`src/rtl/dmem_arbiter.sv`:
```
// Purpose: shares one data-memory port between load issue and retired stores, one access in flight.
// Latency: an access accepted in cycle T completes (ld_resp_valid / st_done) in cycle T+MEM_LATENCY.
// Backpressure: ld_req_ready / st_req_ready are combinational grants; requesters hold valid until granted.
//
// Ports:
//   clock, reset            rising-edge clock, synchronous active-high reset
//   flush                   mispredict squash: blocks load grants, kills the pending load result
//   ld_req_*                load request (addr, size, unsigned, ROB tag) with ready
//   st_req_*                retired store request (addr, size, data) with ready
//   arb2Dmem_*              memory command/addr/size/data, driven only in the accept cycle
//   Dmem2arb_data           memory read data, valid MEM_LATENCY cycles after BUS_LOAD
//   ld_resp_*               extended load data and echoed tag, single-cycle pulse
//   st_done                 store completion pulse
//   busy                    an access is outstanding
module dmem_arbiter #(
    parameter int MEM_LATENCY = 2,
    parameter int ROB_IDX_W   = 5,
    localparam int XLEN       = 32
) (
    input  logic                 clock,
    input  logic                 reset,
    input  logic                 flush,
    input  logic                 ld_req_valid,
    input  logic [XLEN-1:0]      ld_req_addr,
    input  logic [1:0]           ld_req_size,
    input  logic                 ld_req_unsigned,
    input  logic [ROB_IDX_W-1:0] ld_req_tag,
    output logic                 ld_req_ready,
    input  logic                 st_req_valid,
    input  logic [XLEN-1:0]      st_req_addr,
    input  logic [1:0]           st_req_size,
    input  logic [XLEN-1:0]      st_req_data,
    output logic                 st_req_ready,
    output logic [1:0]           arb2Dmem_command,
    output logic [XLEN-1:0]      arb2Dmem_addr,
    output logic [1:0]           arb2Dmem_size,
    output logic [XLEN-1:0]      arb2Dmem_data,
    input  logic [XLEN-1:0]      Dmem2arb_data,
    output logic                 ld_resp_valid,
    output logic [XLEN-1:0]      ld_resp_data,
    output logic [ROB_IDX_W-1:0] ld_resp_tag,
    output logic                 st_done,
    output logic                 busy
);

    localparam logic [1:0] BUS_NONE  = 2'd0;
    localparam logic [1:0] BUS_LOAD  = 2'd1;
    localparam logic [1:0] BUS_STORE = 2'd2;

    localparam logic [1:0] SIZE_BYTE = 2'd0;
    localparam logic [1:0] SIZE_HALF = 2'd1;

    localparam logic GRANT_LOAD  = 1'b0;
    localparam logic GRANT_STORE = 1'b1;

    localparam logic [3:0] CNT_INIT = 4'(MEM_LATENCY);

    typedef enum logic {
        S_IDLE,
        S_BUSY
    } state_e;

    state_e                 state_q, state_d;
    logic [3:0]             cnt_q, cnt_d;
    logic                   pend_is_load_q, pend_is_load_d;
    logic                   pend_squashed_q, pend_squashed_d;
    logic [1:0]             size_q, size_d;
    logic                   unsigned_q, unsigned_d;
    logic [ROB_IDX_W-1:0]   tag_q, tag_d;
    logic                   last_grant_q, last_grant_d;

    logic                   resp_cycle;
    logic                   can_accept;
    logic                   ld_cand;
    logic                   grant_ld;
    logic                   grant_st;
    logic [XLEN-1:0]        ext_data;

    // Arbitration and bus drive. A flushed load is simply not a candidate,
    // so a concurrent store wins outright rather than by round-robin.
    always_comb begin
        resp_cycle = (state_q == S_BUSY) && (cnt_q == 4'd1);
        can_accept = !reset && ((state_q == S_IDLE) || resp_cycle);
        ld_cand    = ld_req_valid && !flush;
        grant_ld   = can_accept && ld_cand &&
                     (!st_req_valid || (last_grant_q == GRANT_STORE));
        grant_st   = can_accept && st_req_valid &&
                     (!ld_cand || (last_grant_q == GRANT_LOAD));

        ld_req_ready     = grant_ld;
        st_req_ready     = grant_st;
        arb2Dmem_command = BUS_NONE;
        arb2Dmem_addr    = '0;
        arb2Dmem_size    = '0;
        arb2Dmem_data    = '0;
        if (grant_ld) begin
            arb2Dmem_command = BUS_LOAD;
            arb2Dmem_addr    = ld_req_addr;
            arb2Dmem_size    = ld_req_size;
        end else if (grant_st) begin
            arb2Dmem_command = BUS_STORE;
            arb2Dmem_addr    = st_req_addr;
            arb2Dmem_size    = st_req_size;
            arb2Dmem_data    = st_req_data;
        end
    end

    // Load data extension from the low lanes of the returned word.
    always_comb begin
        ext_data = Dmem2arb_data;
        case (size_q)
            SIZE_BYTE: ext_data = {{(XLEN-8){!unsigned_q && Dmem2arb_data[7]}},
                                   Dmem2arb_data[7:0]};
            SIZE_HALF: ext_data = {{(XLEN-16){!unsigned_q && Dmem2arb_data[15]}},
                                   Dmem2arb_data[15:0]};
            default:   ext_data = Dmem2arb_data;
        endcase
    end

    // Responses. A flush in the response cycle itself has not yet reached
    // pend_squashed_q, so it is checked directly here.
    always_comb begin
        ld_resp_valid = resp_cycle && pend_is_load_q && !pend_squashed_q &&
                        !flush && !reset;
        ld_resp_data  = ld_resp_valid ? ext_data : '0;
        ld_resp_tag   = ld_resp_valid ? tag_q : '0;
        st_done       = resp_cycle && !pend_is_load_q && !reset;
        busy          = (state_q == S_BUSY);
    end

    // Next state. An accept in the response cycle overrides the return to IDLE.
    always_comb begin
        state_d         = state_q;
        cnt_d           = cnt_q;
        pend_is_load_d  = pend_is_load_q;
        pend_squashed_d = pend_squashed_q;
        size_d          = size_q;
        unsigned_d      = unsigned_q;
        tag_d           = tag_q;
        last_grant_d    = last_grant_q;

        if (state_q == S_BUSY) begin
            if (cnt_q == 4'd1) begin
                state_d = S_IDLE;
                cnt_d   = 4'd0;
            end else begin
                cnt_d = cnt_q - 4'd1;
            end
            if (flush && pend_is_load_q) begin
                pend_squashed_d = 1'b1;
            end
        end

        if (grant_ld || grant_st) begin
            state_d         = S_BUSY;
            cnt_d           = CNT_INIT;
            pend_is_load_d  = grant_ld;
            pend_squashed_d = 1'b0;
            size_d          = grant_ld ? ld_req_size : st_req_size;
            unsigned_d      = grant_ld ? ld_req_unsigned : 1'b0;
            tag_d           = grant_ld ? ld_req_tag : '0;
            last_grant_d    = grant_ld ? GRANT_LOAD : GRANT_STORE;
        end
    end

    always_ff @(posedge clock) begin
        if (reset) begin
            state_q         <= S_IDLE;
            cnt_q           <= 4'd0;
            pend_is_load_q  <= 1'b0;
            pend_squashed_q <= 1'b0;
            size_q          <= 2'd0;
            unsigned_q      <= 1'b0;
            tag_q           <= '0;
            last_grant_q    <= GRANT_LOAD;
        end else begin
            state_q         <= state_d;
            cnt_q           <= cnt_d;
            pend_is_load_q  <= pend_is_load_d;
            pend_squashed_q <= pend_squashed_d;
            size_q          <= size_d;
            unsigned_q      <= unsigned_d;
            tag_q           <= tag_d;
            last_grant_q    <= last_grant_d;
        end
    end

endmodule

```
`config.mk`:
```
export PLATFORM = ihp-sg13g2
export DESIGN_NAME = dmem_arbiter
export DESIGN_NICKNAME = d
export VERILOG_FILES = /design/src/rtl/dmem_arbiter.sv
export SDC_FILE = /design/constraint.sdc
export NUM_CORES = 1
export LEC_CHECK = 0
export ABC_AREA = 1
export BUFFER_PORTS_ARGS = -buffer_cell sg13g2_buf_2
export CAP_MARGIN = 20
export CORE_ASPECT_RATIO = 1.75
export CORE_MARGIN = 22
export CORE_UTILIZATION = 36
export DETAILED_ROUTE_END_ITERATION = 6
export GPL_TIMING_DRIVEN = 1
export PLACE_DENSITY_LB_ADDON = 0.3
export REMOVE_ABC_BUFFERS = 1
export SLEW_MARGIN = 5
export SYNTH_ARGS = -nofsm -noshare
export SYNTH_HDL_FRONTEND = slang
export SYNTH_SLANG_ARGS = --single-unit
```
`constraint.sdc`:
```
create_clock -name clock -period 1.2 [get_ports clock]
set_input_delay 0.12 -clock clock [delete_from_list [all_inputs] [get_ports clock]]
set_output_delay 0.12 -clock clock [all_outputs]
set_load 0.005 [all_outputs]
```
==> summary.txt, run 1 <==
Detailed Routing Iterations Pass 1: 4
setup ws final: -194.1 ps
unrepaired setup endpoints after global routing: true
core area: 0.008593 mm²
P_leak: 0.1890 µW
Setup Crit Path Kind: reg2out
synthesized area per cell: 10.57 µm²
die area: 0.01955 mm²
hold_sp: ld_req_tag[0]
cts bufs inserted: 5
Ys Warns: 1
status: complete, but fails checks
num rows: 32
Crit path required time: 1080 ps
Synth area leaders: dfrbpq_1 24%, nor2b_1 14%, nand2_1 12%
Ant. Diodes: 0
IO Port Bufs: 252
min Tclk post-route: 1394 ps
final wirelength: 16,360 µm
Yosys cell types: 24
CTS tree: done
Final ANT Viol Nets: 0
MaxCap Viol Count: 0
worst path arrival time: 1270 ps
worst r2r path cells: 16
CP endpoint kind: primary output
GRT Resource Usage Total: 0.1121
pwr/cell area: 260.6 mW/mm²
period utilization: 1.162
DP Worst Slack: -126.9 ps
final setup fails: 105
1st-iter DRT viols: 160
worst-path maximum fanout: 8
largest net degree at the start of global routing: 9
chip width: 115.5 µm
Vias: 2,984
vias in the first global route: 2,903
Yosys top cell area share: 0.2431
register area: 789.3 µm²
DP Wirelength: 13,820 µm
failing checks: setup timing
Clk pin slew, worst setup/hold paths: 40 ps
CTS Buffer Depth: 2
Die H: 169.2 µm
Yosys top cell by area: dfrbpq_1
synth cell count leaders: 55 x nand2_1, 48 x nor2b_1, 40 x inv_1
worst skew pair latency: 190 ps
worst clock skew: 4.952 ps
Critical R2R Capture: cnt_q[0]$_SDFFE_PP0P_
WL per Instance: 26.13 µm
total design power: 1754 µW
H-tree levels: 2
Synth Flop Type: dfrbpq_1
CTS Hold Buffers Added: 0
Tap Cells: 0
initial antenna violation count: 0
WHS Path Cells: 3
R2R Path Start: busy$_SDFF_PP0_
worst slew pin tran: 181.7 ps
#FFs+latches synth: 16
# fillers: 382
Mapped Area: 0.003224 mm²
type of origin of the critical path: register
first-pass GRT wire length: 23,010 µm
worst min-delay path class: in2reg
gpl congestion: 0.6850
sequential share of the synthesized area: 0.2431
CTS Sinks: 16
footprint of the multi-input gates: 0.002063 mm²
Initial Util: 0.3752
max-fanout violation count: 0
vias per cell: 4.767
max-slew violations: 0
max_slew headroom: 0.9275
fmax: 717.3 MHz
total grt overflow: 0
ratio of cells with drive above 1 in the final layout: 0.5495
DRC: 0
layout net count: 771
Syn Inst Count: 305
reg-to-reg slack, setup: -100 ps
# IOs: 253
Hold Fails Final Rpt: 0
maximum VDD drop: 3.375 mV
clock root cell: buf_4
Area Growth Syn to Fin: 108.8%
Hold Path Sink: tag_q[0]$_SDFFE_PP0P_
count leader, synth: nand2_1
-- worst max path at each step --
| stage | from | end | slack (ps) | depth (start not counted) |
|---|---|---|---|---|
| after global routing | busy$_SDFF_PP0_ | arb2Dmem_addr[20] | -290 | 12 |
| after floorplan | busy$_SDFF_PP0_ | arb2Dmem_size[0] | -250 | 8 |
| final | busy$_SDFF_PP0_ | arb2Dmem_addr[15] | -190 | 11 |
| after CTS | busy$_SDFF_PP0_ | arb2Dmem_addr[1] | -170 | 11 |
| after detailed placement | cnt_q[1]$_SDFFE_PP0P_ | arb2Dmem_addr[5] | -130 | 9 |
| after global placement | cnt_q[3]$_SDFFE_PP0P_ | arb2Dmem_addr[8] | 50 | 10 |
-- state kept, by name, summed over array words and instances (netlist names) --
| register | cells |
|---|---|
| cnt_q | 4 |
| pend_is_load_q | 1 |
| last_grant_q | 1 |
| unsigned_q | 1 |
| size_q | 2 |
| tag_q | 5 |
| pend_squashed_q | 1 |
| busy | 1 |
-- layer usage --
| layer | global-route usage | vias up | wire length (µm) |
|---|---|---|---|
| Metal1 | - | 1587 | - |
| Metal5 | 0 | - | 0 |
| Metal2 | 0.2712 | 1311 | 7836 |
| Metal4 | 0.006168 | 0 | 497 |
| Metal3 | 0.1835 | 86 | 8021 |
-- timing repair --
action                                  CTS  global route
gates resized for setup                  73            28
pin swaps                                 4             7
endpoints found under the setup margin  106           122
setup buffers                            26             6
-- layout make-up --
cell class | instances | area share
clock buffers | 5 | 0.01078
tie cells | 16 | 0.01725
inverters | 43 | 0.03612
flip-flops and latches | 16 | 0.1173
multi-input cells | 225 | 0.3065
repair buffers | 321 | 0.5121
-- placed cells by master, fill, tap and decap left out, drive strengths merged --
cell	count
buf	326
nand2	58
nor2b	48
inv	43
nor2	37
o21ai	35
a21oi	34
tiehi	16
dfrbpq	16
nand3	4
xor2	2
nor3	2
nand2b	2
nand4	1
or3	1
nor4	1
-- power breakdown --
group	switching (µW)	internal, µW
sequential	15.6	765
clock	128	153
combinational	293	399
-- per-stage QoR --
stage               cells  area (µm²)    util  hold slack [ps]  setup TNS [ps]
floorplan             300        3065       -            172.7          -12930
global placement      594        5730  0.6668            273.7               0
detailed placement    595        5737  0.6677            279.0           -1959
CTS                   625        6517  0.7584            99.33          -11630
global route          626        6731  0.7834            104.5          -21570
finish                626        6731  0.7834            104.1          -12020
-- worst max-delay path: stages (launching register included) --
cell      delay (ps)
dfrbpq_2         190
inv_2             30
nor2_2            40
nand3_1          100
buf_1            100
a21oi_2           80
nand2_2           90
buf_8            100
buf_16            90
buf_16            80
o21ai_1           90
buf_2            100
-- logic make-up (layout without fill, tap and decap cells) --
| kind of cell | count (synthesis) | after routing | synth area share |
|---|---|---|---|
| buffers and inverters | 63 | 369 | 0.1576 |
| AND/OR/NAND/NOR | 154 | 154 | 0.3939 |
| other | 1 | 16 | 0.002251 |
| AO/OA/AOI/OAI | 69 | 69 | 0.1941 |
| XOR/XNOR | 2 | 2 | 0.009004 |
| flip-flops | 16 | 16 | 0.2431 |
No activity file was read; power rests on OpenSTA's default activity.
==> run 2: changes to the inputs <==
Settings changed: CTS_BUF_LIST set to sg13g2_buf_8.
==> summary.txt, run 2 (synthesis results as in run 1) <==
CP max stage delay: 190 ps (about the same)
unrepaired setup endpoints after global routing: true
Tap Cells: 0 (unchanged)
GRT Resource Usage Total: 0.1111 (-0.0009924)
DP Wirelength: 13,820 µm (unchanged)
largest registers: tag_q (5), cnt_q (4), size_q (2)
most frequent cells in the layout: 259 x buf_2, 40 x inv_1, 40 x nor2b_1, 35 x o21ai_1
worst path arrival time: 1220 ps (-50 ps)
Slowest cell on crit path: dfrbpq_2
max-fanout violation count: 0 (unchanged)
worst slew pin tran: 176.5 ps (-5.260 ps)
max-slew violations: 0 (unchanged)
die area: 0.01955 mm² (unchanged)
CTS Hold Buffers Added: 0 (unchanged)
Clk pin slew, worst setup/hold paths: 20 ps (-20 ps)
period utilization: 1.120 (-0.04204)
initial antenna violation count: 0 (unchanged)
worst hold slack: 148.4 ps (+44.29 ps)
Detailed Routing Iterations Pass 1: 4 (unchanged)
type of origin of the critical path: register
worst min-delay path class: in2reg
worst clock skew: 2.043 ps (-2.910 ps)
num rows: 32 (unchanged)
Crit path required time: 1080 ps (about the same)
Die H: 169.2 µm (unchanged)
Initial Util: 0.3752 (unchanged)
MaxCap Viol Count: 0 (unchanged)
final wirelength: 16,310 µm (-0.29%)
setup ws final: -143.6 ps (+50.45 ps)
CP bufs+invs: 6 (unchanged)
gpl congestion: 0.6850 (unchanged)
maximum VDD drop: 2.007 mV (-41%)
Final ANT Viol Nets: 0 (unchanged)
CTS Sinks: 16 (unchanged)
Setup Crit Path Kind: reg2out
pwr/cell area: 284.5 mW/mm² (+9.2%)
WHS Path Cells: 3 (unchanged)
clock root cell: buf_8
max_slew headroom: 0.9296 (+0.002098)
core area: 0.008593 mm² (unchanged)
layout net count: 768 (-0.39%)
Ant. Diodes: 0 (unchanged)
failing checks: setup timing
worst skew pair latency: 140 ps (-50 ps)
Largest Register: tag_q
CTS tree: done
Cell Chain, Critical Path: inv_2, nor2_2, nand3_1, buf_1, a21oi_2, nand2_2, buf_8, buf_16, buf_16, o21ai_1, buf_2
Critical R2R Capture: cnt_q[0]$_SDFFE_PP0P_
worst-path maximum fanout: 8 (unchanged)
final setup fails: 102 (-2.9%)
vias in the first global route: 2,869 (-1.2%)
H-tree levels: 2 (unchanged)
P_leak: 0.1887 µW (-0.12%)
commonest non-fill, non-tap cell in the layout: buf_2
status: complete, but fails checks
setup TNS: -7931 ps (+4086 ps)
# IOs: 253 (unchanged)
1st-iter DRT viols: 169 (+5.6%)
ratio of cells with drive above 1 in the final layout: 0.5602 (+0.01067)
dpl cell area: 0.005737 mm² (unchanged)
WL per Instance: 26.18 µm (+0.19%)
cell mode on critical path: buf_16
delay-heaviest family, CP: buffers and inverters
Finished Cell Area: 0.006809 mm² (+1.2%)
IO Port Bufs: 252 (unchanged)
CTS Buffer Depth: 2 (unchanged)
Hold Fails Final Rpt: 0 (unchanged)
largest net degree at the start of global routing: 9 (unchanged)
DRC: 0 (unchanged)
reg-to-reg slack, setup: -80 ps (+20 ps)
Hold Path Sink: tag_q[0]$_SDFFE_PP0P_
total grt overflow: 0 (unchanged)
Area Growth Syn to Fin: 111.2%
chip width: 115.5 µm (unchanged)
CP endpoint kind: primary output
max reg flops: 5 (unchanged)
Vias: 2,942 (-1.4%)
worst r2r path cells: 16 (unchanged)
cts bufs inserted: 5 (unchanged)
first-pass GRT wire length: 22,840 µm (-0.75%)
vias per cell: 4.722 (-0.93%)
hold_sp: ld_req_tag[0]
min Tclk post-route: 1344 ps (-50.45 ps)
fmax: 744.2 MHz (+3.8%)
R2R Path Start: busy$_SDFF_PP0_
-- run 2: changes by cell type in the layout (fill, tap and decap cells not counted), sizes merged --
| cell | before | now |
|---|---|---|
| buf | 326 | 323 |
-- run 2: worst max path at each step --
stage | from | end | slack (ps) | cells after the start
final | busy$_SDFF_PP0_ | arb2Dmem_addr[15] | -140 | 11
after global routing | busy$_SDFF_PP0_ | arb2Dmem_addr[0] | -220 | 11
after CTS | busy$_SDFF_PP0_ | arb2Dmem_addr[1] | -120 | 11
after detailed placement | cnt_q[1]$_SDFFE_PP0P_ | arb2Dmem_addr[5] | -130 | 9
after global placement | cnt_q[3]$_SDFFE_PP0P_ | arb2Dmem_addr[8] | 50 | 10
after floorplan | busy$_SDFF_PP0_ | arb2Dmem_size[0] | -250 | 8
-- run 2: cell type report --
| class | count | area, µm² |
|---|---|---|
| Fill cell | 371 | 1784 |
| Inverter | 43 | 243.1 |
| Multi-Input combinational cell | 225 | 2081 |
| Sequential cell | 16 | 785.6 |
| Tie cell | 16 | 116.1 |
| Timing Repair Buffer | 318 | 3466 |
| Clock buffer | 5 | 117.9 |
-- run 2: through the flow --
stage                     worst slack [ps]  total power, µW    util  instances
final                               -143.6             1938  0.7924        623
after global routing                -220.4             2019  0.7924        623
after CTS                           -119.6             1881  0.7622        624
after detailed placement            -126.9             1337  0.6677        595
after global placement               47.82             1318  0.6668        594
after floorplan                     -250.1            998.3       -        300
-- run 2: repair_timing --
action                                 in CTS  in global routing
gates resized for setup                    71                 37
pin swaps                                   4                  6
endpoints found under the hold margin       0                  0
setup endpoints to repair                 103                122
setup buffers                              25                  3
-- run 2: worst reg2reg max path, delay by kind of cell (launching register included) --
kind	cells	stage delay, ps
AO/OA/AOI/OAI	1	70
buffers and inverters	14	870
flip-flops	1	180
AND/OR/NAND/NOR	1	50
-- run 2: routing by layer --
layer,vias up,wire (µm),global-route usage
Metal3,74,8005,0.1842
Metal2,1291,7762,0.2670
Metal1,1577,-,-
Metal4,0,540,0.004688
Metal5,-,0,0
-- run 2: power by group --
| group | internal (µW) | switching [µW] |
|---|---|---|
| logic | 402 | 292 |
| registers | 766 | 15.7 |
| clock network | 306 | 155 |
| total | 1470 | 463 |
==> run 3: changes to the inputs <==
Settings changed: PLACE_DENSITY set to 0.83, PLACE_DENSITY_LB_ADDON 0.3 to not set.
==> summary.txt, run 3 (synthesis results as in run 1) <==
status: complete, but fails checks
failing checks: setup timing
CTS Sinks: 16 (unchanged)
gpl congestion: 0.6708 (-2.1%)
Detailed Routing Iterations Pass 1: 4 (unchanged)
Slowest cell on crit path: dfrbpq_2
Final Core Density: 0.8560 (+0.06356)
Die H: 169.2 µm (unchanged)
delay-heaviest family, CP: buffers and inverters
GRT Resource Usage Total: 0.1076 (-0.003499)
fmax: 692.1 MHz (-7.0%)
cts bufs inserted: 5 (unchanged)
Hold Fails Final Rpt: 0 (unchanged)
unrepaired setup endpoints after global routing: true
final setup fails: 113 (+11%)
largest registers: tag_q (5), cnt_q (4), size_q (2)
DP Wirelength: 13,890 µm (+0.55%)
Final ANT Viol Nets: 0 (unchanged)
initial antenna violation count: 0 (unchanged)
Initial Util: 0.3752 (unchanged)
Tap Cells: 0 (unchanged)
Metal3 WL: 8893 µm (+11%)
min Tclk post-route: 1445 ps (+101.3 ps)
Setup Crit Path Kind: reg2out
ratio of cells with drive above 1 in the final layout: 0.6295 (+0.06932)
Crit path required time: 1080 ps (about the same)
layout net count: 782 (+1.8%)
Largest Register: tag_q
most frequent cells in the layout: 258 x buf_2, 39 x inv_1, 35 x o21ai_1, 34 x buf_8, 33 x nand2_2
reg-to-reg slack, setup: -80 ps (about the same)
Cell Chain, Critical Path: inv_4, nor2_2, nand3_1, buf_4, buf_1, buf_8, nor2_2, inv_4, buf_4, buf_16, nor2_1, buf_2
largest net degree at the start of global routing: 9 (unchanged)
core area: 0.008593 mm² (unchanged)
worst-path maximum fanout: 8 (unchanged)
worst slew pin tran: 218.5 ps (+42.05 ps)
die area: 0.01955 mm² (unchanged)
WL per Instance: 32.09 µm (+23%)
final wirelength: 20,440 µm (+25%)
total grt overflow: 0 (unchanged)
IO Port Bufs: 252 (unchanged)
setup ws final: -244.9 ps (-101.3 ps)
# IOs: 253 (unchanged)
CP bufs+invs: 8 (+2)
period utilization: 1.204 (+0.08441)
clock root cell: buf_8
max-slew violations: 0 (unchanged)
worst hold slack: 154.8 ps (+6.355 ps)
CP endpoint kind: primary output
Clk pin slew, worst setup/hold paths: 20 ps (about the same)
1st-iter DRT viols: 260 (+54%)
Metal4 WL: 1957 µm (+260%)
DRC: 0 (unchanged)
CP max stage delay: 200 ps (about the same)
type of origin of the critical path: register
Area Growth Syn to Fin: 128.1%
Ant. Diodes: 0 (unchanged)
first-pass GRT wire length: 22,030 µm (-3.5%)
worst path arrival time: 1320 ps (+100 ps)
num rows: 32 (unchanged)
H-tree levels: 2 (unchanged)
max_slew headroom: 0.9128 (-0.01677)
Vias: 3,542 (+20%)
MaxCap Viol Count: 0 (unchanged)
worst clock skew: 0.8118 ps (-1.231 ps)
CTS tree: done
max reg flops: 5 (unchanged)
vias in the first global route: 2,839 (-1.0%)
vias per cell: 5.560 (+18%)
max-fanout violation count: 0 (unchanged)
Metal2 WL: 9583 µm (+23%)
chip width: 115.5 µm (unchanged)
CTS Buffer Depth: 2 (unchanged)
maximum VDD drop: 1.392 mV (-31%)
P_leak: 0.1845 µW (-2.2%)
worst skew pair latency: 140 ps (about the same)
commonest non-fill, non-tap cell in the layout: buf_2
pwr/cell area: 277.4 mW/mm² (-2.5%)
worst min-delay path class: in2reg
run 3: cell count changes in the layout (fill, tap and decap cells not counted), sizes merged:
cell,delta
buf,+14
run 3: report_power, final:
part	switching, µW	total [µW]	internal, µW
clock network	149	454	306
logic	356	801	446
registers	17.8	784	767
run 3: final timing paths:
path                              start                 endpoint  cells past startpoint
setup reg to reg        busy$_SDFF_PP0_    tag_q[2]$_SDFFE_PP0P_                     13
hold reg to reg   tag_q[2]$_SDFFE_PP0P_    tag_q[2]$_SDFFE_PP0P_                      2
setup / recovery        busy$_SDFF_PP0_         ld_resp_data[11]                     12
hold / removal          ld_req_unsigned  unsigned_q$_SDFFE_PP0P_                      3
run 3: through the flow:
step	TNS [ps]	instance area [µm²]	instances	power, µW	setup WS (ps)
final	-16790	7356	637	2040	-244.9
after CTS	-3545	6222	618	1816	-96.80
after global placement	0	5766	598	1319	37.90
after detailed placement	-13.51	5766	598	1338	-13.51
after floorplan	-12930	3065	300	998.3	-250.1
after global routing	-25320	7356	637	2097	-328.2
run 3: final cells by class:
class	instances	area, µm²
Multi-Input combinational cell	225	2217
Sequential cell	16	787.5
Fill cell	243	1237
Tie cell	16	116.1
Inverter	43	248.6
Timing Repair Buffer	332	3868
Clock buffer	5	117.9
run 3: repair_timing:
item                       CTS  global route
setup buffers               16            25
hold buffers                 0             0
resized for setup           42           137
setup endpoints to repair  100           124
pin swaps                    4             6
run 3: per-layer routing:
metal   vias to the layer above  track usage  share of wire
Metal1                     1610            -              -
Metal2                     1636       0.2667           0.47
Metal3                      292       0.1757           0.44
Metal4                        4            0          0.096
Metal5                        -            0        0.00039
run 3: worst register-to-register path: stages, from the launching register on:
cell      delay, ps
dfrbpq_2        200
inv_4            30
nor2_2           50
nand3_1         100
buf_4           110
nand2_2          40
nand2_2          60
nor2_2          110
buf_8           130
buf_16           80
buf_2            80
buf_8            70
nand2_1          50
nand2_1          40
